File: config.mk
export PLATFORM = ihp-sg13g2
export DESIGN_NAME = sd_card_cmd_responder
export DESIGN_NICKNAME = d
export VERILOG_FILES = /design/src/rtl/sd_card_cmd_responder.sv
export SDC_FILE = /design/constraint.sdc
export NUM_CORES = 1
export LEC_CHECK = 0
export ABC_AREA = 0
export ABC_CLOCK_PERIOD_IN_PS = 1300
export BUFFER_PORTS_ARGS = -buffer_cell sg13g2_buf_2
export CAP_MARGIN = 40
export CORE_MARGIN = 22
export CORE_UTILIZATION = 52
export CTS_CLUSTER_DIAMETER = 200
export DETAILED_ROUTE_END_ITERATION = 10
export PLACE_DENSITY = 0.79
export REMOVE_ABC_BUFFERS = 1
export SLEW_MARGIN = 20
export SYNTH_ARGS = -nofsm -noshare
export SYNTH_HDL_FRONTEND = slang
export SYNTH_SLANG_ARGS = --single-unit
File: constraint.sdc
create_clock -name clk_i -period 1.3 [get_ports clk_i]
set_input_delay 0.195 -clock clk_i [delete_from_list [all_inputs] [get_ports clk_i]]
set_output_delay 0.195 -clock clk_i [all_outputs]
set_load 0.005 [all_outputs]
File: src/rtl/sd_card_cmd_responder.sv
// SD card CMD-line responder: receives 48-bit host command frames and checks
// their CRC7, then drives a short (48-bit) or long (136-bit) response frame
// from a descriptor supplied by the card logic.
//
// state    | meaning
// ---------+-----------------------------------------------------------
// IDLE     | CMD line idle, watching for a start bit
// RX       | shifting in the remaining 47 bits of a host command
// WAIT_RSP | good command decoded, waiting for a response descriptor
// NCR      | descriptor latched, holding off until the Ncr gap is met
// TX       | driving the response frame onto the CMD line
module sd_card_cmd_responder #(
  parameter int NcrCycles = 2
) (
  input  logic         clk_i,
  input  logic         rst_i,
  input  logic         cmd_i,
  output logic         cmd_o,
  output logic         cmd_en_o,
  output logic         cmd_valid_o,
  output logic [5:0]   cmd_index_o,
  output logic [31:0]  cmd_arg_o,
  output logic         cmd_crc_err_o,
  output logic         cmd_end_err_o,
  output logic         rsp_ready_o,
  input  logic         rsp_valid_i,
  input  logic         rsp_none_i,
  input  logic         rsp_long_i,
  input  logic         rsp_no_crc_i,
  input  logic [5:0]   rsp_index_i,
  input  logic [31:0]  rsp_arg_i,
  input  logic [126:0] rsp_long_data_i
);

  typedef enum logic [2:0] {IDLE, RX, WAIT_RSP, NCR, TX} state_t;

  // Counter value seen in the cycle after the end bit; reaching zero marks
  // the earliest cycle from which an accept may launch the start bit next.
  localparam logic [5:0] NCR_LOAD = 6'(NcrCycles - 2);

  state_t         state, state_nxt;
  logic [5:0]     rx_cnt;
  logic [44:0]    rx_sr;
  logic [6:0]     rx_crc;
  logic [5:0]     ncr_cnt;
  logic [7:0]     tx_cnt;
  logic [135:0]   tx_sr;
  logic           crc_ok;
  logic           accept;
  logic           rx_last;
  logic [6:0]     rsp_crc;
  logic [135:0]   tx_frame;

  function automatic logic [6:0] crc7_step(input logic [6:0] crc, input logic b);
    logic fb;
    fb = crc[6] ^ b;
    return {crc[5:3], crc[2] ^ fb, crc[1:0], fb};
  endfunction

  function automatic logic [6:0] crc7_40(input logic [39:0] d);
    logic [6:0] c;
    c = 7'd0;
    for (int i = 39; i >= 0; i--) c = crc7_step(c, d[i]);
    return c;
  endfunction

  // Frame decode helpers and the response frame built from the live descriptor
  always_comb begin
    rx_last  = (state == RX) && (rx_cnt == 6'd0);
    crc_ok   = (rx_crc == rx_sr[6:0]);
    accept   = (state == WAIT_RSP) && rsp_valid_i;
    rsp_crc  = rsp_no_crc_i ? 7'h7F : crc7_40({2'b00, rsp_index_i, rsp_arg_i});
    if (rsp_long_i)
      tx_frame = {2'b00, 6'h3F, rsp_long_data_i, 1'b1};
    else
      tx_frame = {2'b00, rsp_index_i, rsp_arg_i, rsp_crc, 1'b1, 88'd0};
  end

  // Next-state logic and line outputs
  always_comb begin
    state_nxt   = state;
    rsp_ready_o = 1'b0;
    cmd_en_o    = 1'b0;
    cmd_o       = 1'b1;
    case (state)
      IDLE: if (!cmd_i) state_nxt = RX;
      RX: begin
        if (rx_cnt == 6'd46 && !cmd_i)
          state_nxt = IDLE;
        else if (rx_cnt == 6'd0)
          state_nxt = (crc_ok && cmd_i) ? WAIT_RSP : IDLE;
      end
      WAIT_RSP: begin
        rsp_ready_o = 1'b1;
        if (rsp_valid_i) begin
          if (rsp_none_i)             state_nxt = IDLE;
          else if (ncr_cnt == 6'd0)   state_nxt = TX;
          else                        state_nxt = NCR;
        end
      end
      NCR: if (ncr_cnt == 6'd0) state_nxt = TX;
      TX: begin
        cmd_en_o = 1'b1;
        cmd_o    = tx_sr[135];
        if (tx_cnt == 8'd0) state_nxt = IDLE;
      end
      default: state_nxt = IDLE;
    endcase
  end

  // State register
  always_ff @(posedge clk_i) begin
    if (rst_i) state <= IDLE;
    else       state <= state_nxt;
  end

  // Receive shifter, CRC accumulator and decoded-command outputs
  always_ff @(posedge clk_i) begin
    if (rst_i) begin
      rx_cnt        <= 6'd0;
      rx_sr         <= '0;
      rx_crc        <= 7'd0;
      cmd_valid_o   <= 1'b0;
      cmd_crc_err_o <= 1'b0;
      cmd_end_err_o <= 1'b0;
      cmd_index_o   <= 6'd0;
      cmd_arg_o     <= 32'd0;
    end else begin
      cmd_valid_o   <= 1'b0;
      cmd_crc_err_o <= 1'b0;
      cmd_end_err_o <= 1'b0;
      if (state == IDLE && !cmd_i) begin
        // start bit is 0, so it leaves a zero-initialised CRC unchanged
        rx_cnt <= 6'd46;
        rx_sr  <= '0;
        rx_crc <= 7'd0;
      end else if (state == RX) begin
        if (rx_cnt != 6'd0) begin
          rx_sr  <= {rx_sr[43:0], cmd_i};
          rx_cnt <= rx_cnt - 6'd1;
          if (rx_cnt >= 6'd8) rx_crc <= crc7_step(rx_crc, cmd_i);
        end
        if (rx_last) begin
          cmd_crc_err_o <= !crc_ok;
          cmd_end_err_o <= crc_ok && !cmd_i;
          cmd_valid_o   <= crc_ok && cmd_i;
          if (crc_ok && cmd_i) begin
            cmd_index_o <= rx_sr[44:39];
            cmd_arg_o   <= rx_sr[38:7];
          end
        end
      end
    end
  end

  // Ncr hold-off down-counter, started at the end bit of a good command
  always_ff @(posedge clk_i) begin
    if (rst_i)
      ncr_cnt <= 6'd0;
    else if (rx_last)
      ncr_cnt <= NCR_LOAD;
    else if ((state == WAIT_RSP || state == NCR) && ncr_cnt != 6'd0)
      ncr_cnt <= ncr_cnt - 6'd1;
  end

  // Response shifter: loaded on accept so later descriptor changes are ignored
  always_ff @(posedge clk_i) begin
    if (rst_i) begin
      tx_sr  <= '0;
      tx_cnt <= 8'd0;
    end else if (accept && !rsp_none_i) begin
      tx_sr  <= tx_frame;
      tx_cnt <= rsp_long_i ? 8'd135 : 8'd47;
    end else if (state == TX) begin
      tx_sr  <= {tx_sr[134:0], 1'b0};
      tx_cnt <= tx_cnt - 8'd1;
    end
  end

endmodule
==> results of run 1 <==
## layout by cell type, fill, tap and decap left out, drive strengths merged
| cell | synthesis | final |
|---|---|---|
| xor2 | 17 | 17 |
| nand3 | 4 | 4 |
| dfrbpq | 252 | 252 |
| mux2 | 57 | 57 |
| buf | 106 | 544 |
| a21o | 3 | 3 |
| xnor2 | 78 | 78 |
| or4 | 1 | 1 |
| nand2 | 326 | 326 |
| nor4 | 6 | 6 |
| nor3 | 43 | 43 |
| o21ai | 18 | 18 |
| nand3b | 4 | 4 |
| a21oi | 270 | 270 |
| nor2b | 7 | 7 |
| a221oi | 4 | 4 |
| nand2b | 16 | 16 |
| a22oi | 72 | 72 |
| nor2 | 83 | 83 |
| and2 | 2 | 2 |
| or2 | 3 | 3 |
| or3 | 2 | 2 |
| nand4 | 2 | 2 |
| inv | 11 | 12 |
| tiehi | 1 | 252 |
## sequential cells by signal (all words and copies together) (netlist names)
name	flops
cmd_crc_err_o	1
cmd_valid_o	1
tx_cnt	8
state	3
rx_sr	45
rx_crc	7
rx_cnt	6
cmd_end_err_o	1
tx_sr	136
cmd_arg_o	32
cmd_index_o	6
ncr_cnt	6
## timing repair
item	4_1_cts	5_1_grt
setup buffers	7	20
endpoints found under the setup margin	127	128
pin swaps	9	60
resized for setup	36	124
## layout make-up
| class | instances | area, um^2 |
|---|---|---|
| flip-flops and latches | 252 | 12400 |
| fillers | 1969 | 12000 |
| multi-input cells | 1018 | 10100 |
| repair buffers | 503 | 5570 |
| tie cells | 252 | 1830 |
| clock buffers | 41 | 1660 |
| inverters | 11 | 65.3 |
| clock inverters | 1 | 10.9 |
## power by group through the flow
stage / Combinational (mW) / Sequential (mW) / Clock [mW]
after global placement: 1.84 / 10.7 / 0
after detailed placement: 1.90 / 10.7 / 0
after global routing: 2.34 / 10.6 / 6.66
final: 2.16 / 10.6 / 6.33
after CTS: 1.96 / 10.6 / 6.39
after floorplan: 1.05 / 10.7 / 0
## routing by layer
layer	vias to the layer above	wire length (um)
Metal5	-	0
Metal4	0	1260
Metal3	227	21000
Metal2	5149	28400
Metal1	6079	-
## worst max path at each step
stage                                end  slack (ns)  cells past startpoint
after global placement         tx_sr[90]       -0.23                      9
after floorplan                tx_sr[93]       -5.56                      7
final                     cmd_index_o[2]       -0.03                      9
after global routing      cmd_index_o[2]       -0.14                      9
after detailed placement       tx_sr[89]       -0.40                      9
after CTS                       state[1]      0.0003                     10
## worst reg2reg max path, stage delays in order, from the launching register on
cell and delay, ns:
dfrbpq_2 0.18, xor2_1 0.11, nor4_2 0.14, nand4_1 0.14, nor2_1 0.10, nor2b_2 0.14
buf_8 0.12, buf_8 0.10, nand2_1 0.09, a21oi_2 0.08
## cells by family after synthesis
group                     Yosys count  share of synthesized area (%)
other                               1                         0.0316
muxes                              57                           4.50
buffers and inverters             117                           3.92
xor gates and xnor gates           95                           6.00
DFF                               252                           53.7
and+or+nand+nor                   499                           16.7
AOI/OAI and AO/OA                 367                           15.2
==> run_results.csv, run 1 <==
group,metric,value,unit
floorplanning,io_pins,216,
setup_path,crit_path_end_kind,"register",
layout,drive_gt1_share,22.5,%
power_and_ir_drop,clkPwrFrac,33.1,%
sta,rsz0062_at_grt,"true",
setup_path,cp-start-kind,"register",
power_and_ir_drop,p_sw_share,17.7,%
synthesis,yosysTopAreaCell,"dfrbpq_1",
sta,max_slew_margin,91.4,%
clock_tree,ctsHoldBuffers,0,
sta,finalHoldViolations,0,
layout,final_area,31600,um^2
routing,drt_iter0_drc,572,
global_route,grt_pass1_vias,11639,
setup_path,worst-path-buf-inv,2,
sta,period_share,102,%
synthesis,ys_warn_count,1,
place,dp_cells,2009,
clock_tree,root_buffer,"buf_8",
clock_tree,cts_tree,"done",
layout,instances_no_fill,2078,
sta,fanout_violations,0,
layout,syn_to_final_growth,37.4,%
global_route,grt_use_metal4,0.0876,%
routing,firstDrtPassIters,4,
routing,routedWlPerCell,24.4,um
global_route,grt-ovfl-total,0,
synthesis,synthTopCellsByArea,"dfrbpq_1 (54%), a21oi_1 (11%), nand2_1 (10%), xnor2_1 (4.9%), mux2_1 (4.5%)",
place,io_buffer_count,215,
setup_path,crit_arrival,1.48,ns
sta,setup_viol,4,
setup_path,timing.rr.end,"cmd_index_o[2]",
setup_path,worstPathRequired,1.45,ns
setup_path,crit_path_max_incr_delay,0.18,ns
setup_path,ff2ff_setup_slack,-0.03,ns
synthesis,ys_ff_latch,252,
floorplanning,dieArea,64700,um^2
place,placed_area,28700,um^2
synthesis,yosys-top-cells-count,"nand2_1 (326), a21oi_1 (270), dfrbpq_1 (252)",
global_route,grt_max_degree,9,
sta,finalWorstSetupSlack,-0.0291,ns
clock_tree,clock_sink_count,252,
setup_path,worst_path_dominant_cell_family,"simple AND/OR/NAND/NOR gates",
setup_path,reg2reg_from,"rx_crc[4]",
routing,wl,50700,um
power_and_ir_drop,power.leakage,971,nW
min_path,hp-class,"input pin to register",
floorplanning,placementRows,55,
sta,fin_skew,0.0124,ns
floorplanning,n_tap_cell,0,
sta,drv_slew,0,
setup_path,crit_fanout,8,
min_path,hold_depth,2,
clock_tree,ctsHtreeMaxLevel,3,
routing,drc,0,
flow_run,maxCapViolations,0,
layout,final_nets,2251,
sta,holdWs,0.105,ns
layout,diodes,0,
synthesis,synth_top_area_share,53.7,%
place,dp_hpwl,39400,um
global_route,top_usage_layer,"Metal2",
layout,utilization,72.5,%
routing,vias,11455,
floorplanning,core,43600,um^2
global_route,metal3_usage,15.0,%
setup_path,crit_path_cell_trace,"xor2_1, nor4_2, nand4_1, nor2_1, nor2b_2, buf_8, buf_8, nand2_1, a21oi_2",
setup_path,cp_slowest_cell,"dfrbpq_2",
min_path,holdCritStartpoint,"cmd_i",
synthesis,syn_area_per_cell,16.6,um^2
setup_path,crit_start,"rx_crc[4]",
synthesis,synth_area,23000,um^2
clock_tree,cts.clk_slew.worst_paths,0.03,ns
sta,layout_min_cycle_time,1.33,ns
synthesis,synthFlopType,"dfrbpq_1",
power_and_ir_drop,combinationalPowerShare,11.3,%
floorplanning,start_util,52.7,%
clock_tree,worstSkewPairLatency,0.29,ns
min_path,holdPathEnd,"cmd_end_err_o",
power_and_ir_drop,p_per_area,605,nW/um^2
outcome,outcome,"complete, but fails checks",
global_route,grt_first_pass_wirelength,77500,um
place,gp_congestion,0.550,
synthesis,netlist-cell-type-count,31,
power_and_ir_drop,p_int,15.7,mW
clock_tree,cts_made_buffers,41,
synthesis,ys_seq_area_share,53.7,%
setup_path,worstSetupPathType,"register to register",
power_and_ir_drop,p_sw,3.38,mW
outcome,violations,"negative setup slack",
place,pre_cts_slack,-0.396,ns
power_and_ir_drop,peakVddDrop,10400,uV
floorplanning,die_w,254,um
power_and_ir_drop,seqPwrFrac,55.6,%
sta,tightest_slew,0.217,ns
global_route,antenna_found_initial,0,
setup_path,r2r_cells,9,
sta,fmax,752,MHz
global_route,use_metal2,26.1,%
global_route,grt_util_all_layers,9.99,%
routing,drtAntennaViolNets,0,
floorplanning,die_y,254,um
routing,via_per_inst,5.51,
synthesis,syn_inst,1388,
synthesis,synth.most_common_cell,"nand2_1",
setup_path,worst_path_most_repeated_cell,"buf_8",
sta,fin_setup_tns,-0.0600,ns
power_and_ir_drop,power,19.1,mW
clock_tree,clk_path_buf_depth,3,
Power figures use the tool's default switching activity.
==> run 2: changes to the inputs <==
Settings changed: CORE_MARGIN 22 to 25, GPL_TIMING_DRIVEN from default to 0.
==> run 2 against run 1 <==
Effect of this change: the flow still finishes with violations (negative setup slack); clock skew is essentially flat; non-clock buffer count shrank 14; core utilization grew 5.6 points; sequential share of layout area shrank 2.7 points; sequential cell count is the same; global-route usage grew 0.49 points; final area grew 7.7%; final cell count shrank 0.67%; routed wire length grew 20%; critical path depth grew 3; critical path type unchanged; largest power group unchanged.
==> run_results.csv, run 2 (synthesized netlist as in run 1, its figures left out) <==
group,metric,value,unit
setup_path,cp-start-kind,"register",
layout,diodes,0,
setup_path,ff2ff_setup_slack,-0.20,ns
setup_path,cp.depth,12,
floorplanning,io_pins,216,
sta,tightest_slew,0.294,ns
routing,drtAntennaViolNets,0,
setup_path,crit_path_end_kind,"register",
routing,firstDrtPassIters,5,
sta,layout_min_cycle_time,1.50,ns
floorplanning,dieArea,67800,um^2
routing,via_per_inst,5.92,
layout,largest_register_ffs,136,
layout,final_area,34000,um^2
setup_path,r2r_cells,12,
clock_tree,worstSkewPairLatency,0.30,ns
setup_path,crit_start,"state[2]",
layout,drive_gt1_share,32.6,%
sta,drv_slew,0,
setup_path,worst_path_dominant_cell_family,"buffers and inverters",
routing,drc,0,
sta,fmax,669,MHz
clock_tree,cts_made_buffers,41,
global_route,use_metal2,27.5,%
place,io_buffer_count,215,
clock_tree,clk_path_buf_depth,3,
clock_tree,ctsHtreeMaxLevel,3,
floorplanning,n_tap_cell,0,
routing,routedWlPerCell,29.4,um
sta,finalWorstSetupSlack,-0.195,ns
flow_run,maxCapViolations,0,
layout,largest_register,"tx_sr",
sta,rsz0062_at_grt,"true",
place,dp_hpwl,41000,um
global_route,grt_util_all_layers,10.5,%
setup_path,worst_path_most_repeated_cell,"buf_8",
routing,drt_iter0_drc,1021,
clock_tree,clock_sink_count,252,
global_route,grt_max_degree,9,
setup_path,crit_path_cell_trace,"nand2b_2, nor4_2, buf_2, buf_8, buf_16, and2_2, buf_8, buf_1, buf_8, buf_8, a22oi_1, a21oi_1",
floorplanning,core,43600,um^2
layout,final_nets,2237,
sta,finalHoldViolations,0,
clock_tree,ctsHoldBuffers,0,
sta,period_share,115,%
clock_tree,root_buffer,"buf_8",
floorplanning,placementRows,55,
setup_path,crit_path_max_incr_delay,0.19,ns
setup_path,worst-path-buf-inv,7,
power_and_ir_drop,power.leakage,932,nW
global_route,grt_first_pass_wirelength,84400,um
clock_tree,cts_tree,"done",
clock_tree,cts.clk_slew.worst_paths,0.03,ns
floorplanning,die_w,260,um
power_and_ir_drop,peakVddDrop,7590,uV
floorplanning,die_y,260,um
global_route,grt-ovfl-total,0,
layout,syn_to_final_growth,48.0,%
min_path,hp-class,"input pin to register",
floorplanning,start_util,52.7,%
setup_path,timing.rr.end,"tx_sr[57]",
global_route,grt_pass1_vias,11970,
layout,final_cell_mix,"tiehi (252), dfrbpq_1 (239), buf_2 (239)",
sta,fin_setup_tns,-12.64,ns
setup_path,crit_fanout,5,
setup_path,cp_slowest_cell,"dfrbpq_2",
power_and_ir_drop,p_per_area,574,nW/um^2
sta,max_slew_margin,88.3,%
global_route,antenna_found_initial,0,
outcome,outcome,"complete, but fails checks",
power_and_ir_drop,power,19.5,mW
setup_path,reg2reg_from,"state[2]",
place,gp_congestion,0.552,
setup_path,worstPathRequired,1.45,ns
layout,mostFrequentLayoutCell,"tiehi",
sta,fin_skew,0.0127,ns
setup_path,crit_arrival,1.65,ns
routing,vias,12211,
global_route,grt_use_metal4,0.132,%
routing,wl,60700,um
place,placed_area,27100,um^2
setup_path,cp-endpoint,"tx_sr[57]",
global_route,top_usage_layer,"Metal2",
sta,setup_viol,148,
global_route,metal3_usage,15.5,%
sta,fanout_violations,0,
layout,biggestRegsByFlops,"tx_sr: 136 flops, rx_sr: 45 flops, cmd_arg_o: 32 flops",
setup_path,worstSetupPathType,"register to register",
outcome,violations,"negative setup slack",
==> run 2: cell types whose count changed in the layout (fill, tap and decap cells not counted), moves of 45 or more <==
cell / before / now
a21oi_1: 243 / 166
a21oi_2: 27 / 104
nand2_1: 286 / 213
nand2_2: 40 / 113
buf_1: 169 / 121
buf_16: 46 / 91
==> run 2: final cells by class <==
type,count,area (um^2)
clock buffer,41,1660
inverter,11,76.2
sequential,252,12400
fill,1609,9580
multi-input combinational,1018,10900
clock inverter,1,10.9
timing repair buffer,489,7210
tie,252,1830
==> run 2: how the worst min path moves through the flow <==
stage	start	cells after the start	to
after global placement	ncr_cnt[5]	2	ncr_cnt[5]
after floorplan	rst_i	1	cmd_arg_o[0]
final	cmd_i	2	cmd_end_err_o
after detailed placement	tx_sr[10]	2	tx_sr[10]
after global routing	cmd_i	2	cmd_end_err_o
after CTS	cmd_i	2	cmd_end_err_o
==> run 2: per-layer routing <==
layer,part of all wire [%],up-vias,wire [um]
Metal4,4.9,2,2980
Metal2,55,5725,33600
Metal3,40,426,24100
Metal1,-,6058,-
Metal5,0.0016,-,1
==> run 2: worst register-to-register path, delay by kind of cell (launching register included) <==
family	cells	stage delay [ns]
buffers and inverters	7	0.60
and+or+nand+nor	3	0.41
AOI/OAI and AO/OA	2	0.16
DFF	1	0.19
==> run 2: what timing repair did <==
item	4_1_cts	5_1_grt
pin swaps	87	185
setup buffers	82	43
setup endpoints to repair	246	246
gates resized for setup	350	315
==> run 2: power by group <==
group / internal [mW] / switching (mW)
logic: 1.23 / 1.25
registers: 10.6 / 0.0427
clock network: 4.09 / 2.31
==> run 2: through the flow <==
stage                     utilization, %  setup WS (ns)  hold WS, ns  cells
final                               78.0         -0.195       0.0749   2064
after global routing                78.0         -0.249       0.0497   2064
after CTS                           72.3         -0.124       0.0594   2030
after detailed placement            62.2          -1.20        0.287   1912
after global placement              59.5          -9.56        0.279   1748
after floorplan                        -          -5.56        0.248   1533
==> run 3: changes to the inputs <==
--- a/config.mk
+++ b/config.mk
@@ -18,2 +18,3 @@
 export REMOVE_ABC_BUFFERS = 1
+export SKIP_LAST_GASP = 1
 export SLEW_MARGIN = 20
--- a/constraint.sdc
+++ b/constraint.sdc
@@ -3,2 +3,2 @@
 set_output_delay 0.195 -clock clk_i [all_outputs]
-set_load 0.005 [all_outputs]
+set_load 0.1 [all_outputs]
==> run 3 against run 2 <==
Effect of this change: the flow still finishes with violations (negative setup slack); count of clock-buffer cells in the layout unchanged; core utilization fell by 1.8 points; global-route usage down 0.095 points; critical endpoint is now tx_sr[9]; largest power group unchanged; highest routed layer unchanged.
==> run_results.csv, run 3 (synthesized netlist as in run 1, its figures left out) <==
group,metric,value,unit
outcome,outcome,"complete, but fails checks",
outcome,violations,"negative setup slack",
place,dp_hpwl,41000,um
layout,largest_register,"tx_sr",
sta,fmax,681,MHz
global_route,grt-ovfl-total,0,
clock_tree,root_buffer,"buf_8",
place,gp_congestion,0.552,
routing,vias,12077,
place,io_buffer_count,215,
setup_path,crit_fanout,8,
global_route,antenna_found_initial,0,
routing,routedWlPerCell,28.9,um
clock_tree,cts_tree,"done",
setup_path,worstSetupPathType,"register to register",
setup_path,cp-start-kind,"register",
layout,fillers,1706,
setup_path,ff2ff_setup_slack,-0.17,ns
setup_path,crit_arrival,1.63,ns
clock_tree,cts.clk_slew.worst_paths,0.03,ns
layout,final_nets,2226,
clock_tree,worstSkewPairLatency,0.30,ns
setup_path,r2r_cells,12,
clock_tree,cts_made_buffers,41,
min_path,hp-class,"input pin to register",
sta,layout_min_cycle_time,1.47,ns
floorplanning,start_util,52.7,%
sta,period_share,113,%
floorplanning,die_w,260,um
global_route,grt_max_degree,9,
floorplanning,core,43600,um^2
routing,wl,59300,um
layout,seq_area,12400,um^2
setup_path,reg2reg_from,"state[2]",
power_and_ir_drop,power,19.4,mW
global_route,grt_pass1_vias,11932,
flow_run,maxCapViolations,0,
setup_path,crit_path_max_incr_delay,0.19,ns
layout,diodes,0,
sta,fin_skew,0.0112,ns
clock_tree,ctsHtreeMaxLevel,3,
routing,drc,0,
sta,fanout_violations,0,
sta,max_slew_margin,87.6,%
sta,drv_slew,0,
floorplanning,io_pins,216,
sta,finalHoldViolations,0,
global_route,grt_util_all_layers,10.4,%
layout,multi_input_area,10800,um^2
min_path,hold_depth,2,
clock_tree,clock_sink_count,252,
routing,drtAntennaViolNets,0,
layout,syn_to_final_growth,44.5,%
routing,via_per_inst,5.88,
floorplanning,n_tap_cell,0,
floorplanning,die_y,260,um
floorplanning,dieArea,67800,um^2
setup_path,worstPathRequired,1.46,ns
routing,drt_iter0_drc,1086,
power_and_ir_drop,power.leakage,950,nW
global_route,grt_first_pass_wirelength,83600,um
setup_path,timing.rr.end,"tx_sr[9]",
power_and_ir_drop,p_per_area,585,nW/um^2
setup_path,worst_path_most_repeated_cell,"buf_16",
place,pre_cts_slack,-1.20,ns
sta,setup_viol,155,
sta,rsz0062_at_grt,"true",
routing,firstDrtPassIters,4,
setup_path,crit_path_cell_trace,"nand2b_2, nor4_2, buf_2, buf_8, buf_16, and2_2, buf_8, buf_16, buf_16, buf_16, a22oi_1, a21oi_2",
floorplanning,placementRows,55,
clock_tree,clk_path_buf_depth,3,
min_path,holdCritStartpoint,"cmd_i",
layout,final_cell_mix,"tiehi (252), buf_2 (244), dfrbpq_1 (238)",
layout,largest_register_ffs,136,
layout,instances_no_fill,2053,
setup_path,cp_slowest_cell,"dfrbpq_2",
sta,finalWorstSetupSlack,-0.169,ns
layout,drive_gt1_share,30.9,%
place,dp_cells,1912,
sta,tightest_slew,0.310,ns
layout,mostFrequentLayoutCell,"tiehi",
power_and_ir_drop,peakVddDrop,8160,uV
min_path,holdPathEnd,"cmd_end_err_o",
layout,biggestRegsByFlops,"tx_sr: 136 flops, rx_sr: 45 flops, cmd_arg_o: 32 flops",
setup_path,crit_path_end_kind,"register",
-- run 3: cell count changes in the layout (fill, tap and decap cells not counted), moves of 2 or more --
cell,delta
buf_1,-4
nor3_2,+6
a21oi_1,+15
buf_2,+5
nand2_2,-22
buf_16,-20
buf_8,+10
nor3_1,-6
buf_4,-2
a21oi_2,-15
nand2_1,+22
-- run 3: where the power goes --
part | switching [mW] | internal [mW]
clock | 2.30 | 4.09
sequential | 0.0401 | 10.6
combinational | 1.25 | 1.16
total | 3.59 | 15.9
-- run 3: routing by layer --
layer	vias up	wire, um	track usage, %
Metal5	-	17	0
Metal3	393	23800	15.5
Metal2	5642	32900	27.1
Metal1	6033	-	-
Metal4	9	2620	0.138
-- run 3: worst max path at each step --
stage,startpoint,endpoint,slack (ns),cells past startpoint
global placement,state[2],tx_sr[93],-9.56,7
CTS,state[2],tx_sr[2],-0.13,12
global route,state[2],tx_sr[30],-0.25,11
finish,state[2],tx_sr[9],-0.17,12
detailed placement,state[1],tx_sr[39],-1.20,15
floorplan,state[2],tx_sr[93],-5.56,7
-- run 3: worst max-delay path: cells and delay by family (launching register included) --
family	cells	cell delay, ns
flops	1	0.19
simple gates	3	0.42
compound gates	2	0.15
buf+inv	7	0.59
-- run 3: what timing repair did --
item | 4_1_cts | 5_1_grt
setup endpoints to repair | 246 | 248
setup buffers | 79 | 34
pin swaps | 81 | 142
hold buffers | 0 | 0
resized for setup | 326 | 267
-- run 3: cell type report --
cell class / count / area share (%)
Inverter: 11 / 0.229
Sequential cell: 252 / 37.2
Multi-Input combinational cell: 1018 / 32.4
Clock inverter: 1 / 0.0328
Timing Repair Buffer: 478 / 19.6
Tie cell: 252 / 5.50
Clock buffer: 41 / 5.01
-- run 3: stage by stage --
step	util [%]	cell area (um^2)	hold WS, ns	TNS (ns)
floorplan	-	24000	0.248	-669.23
global placement	59.5	25900	0.279	-1251.06
detailed placement	62.2	27100	0.287	-160.06
CTS	71.9	31400	0.0613	-8.63
global route	76.2	33200	0.0549	-26.59
finish	76.2	33200	0.0802	-13.13
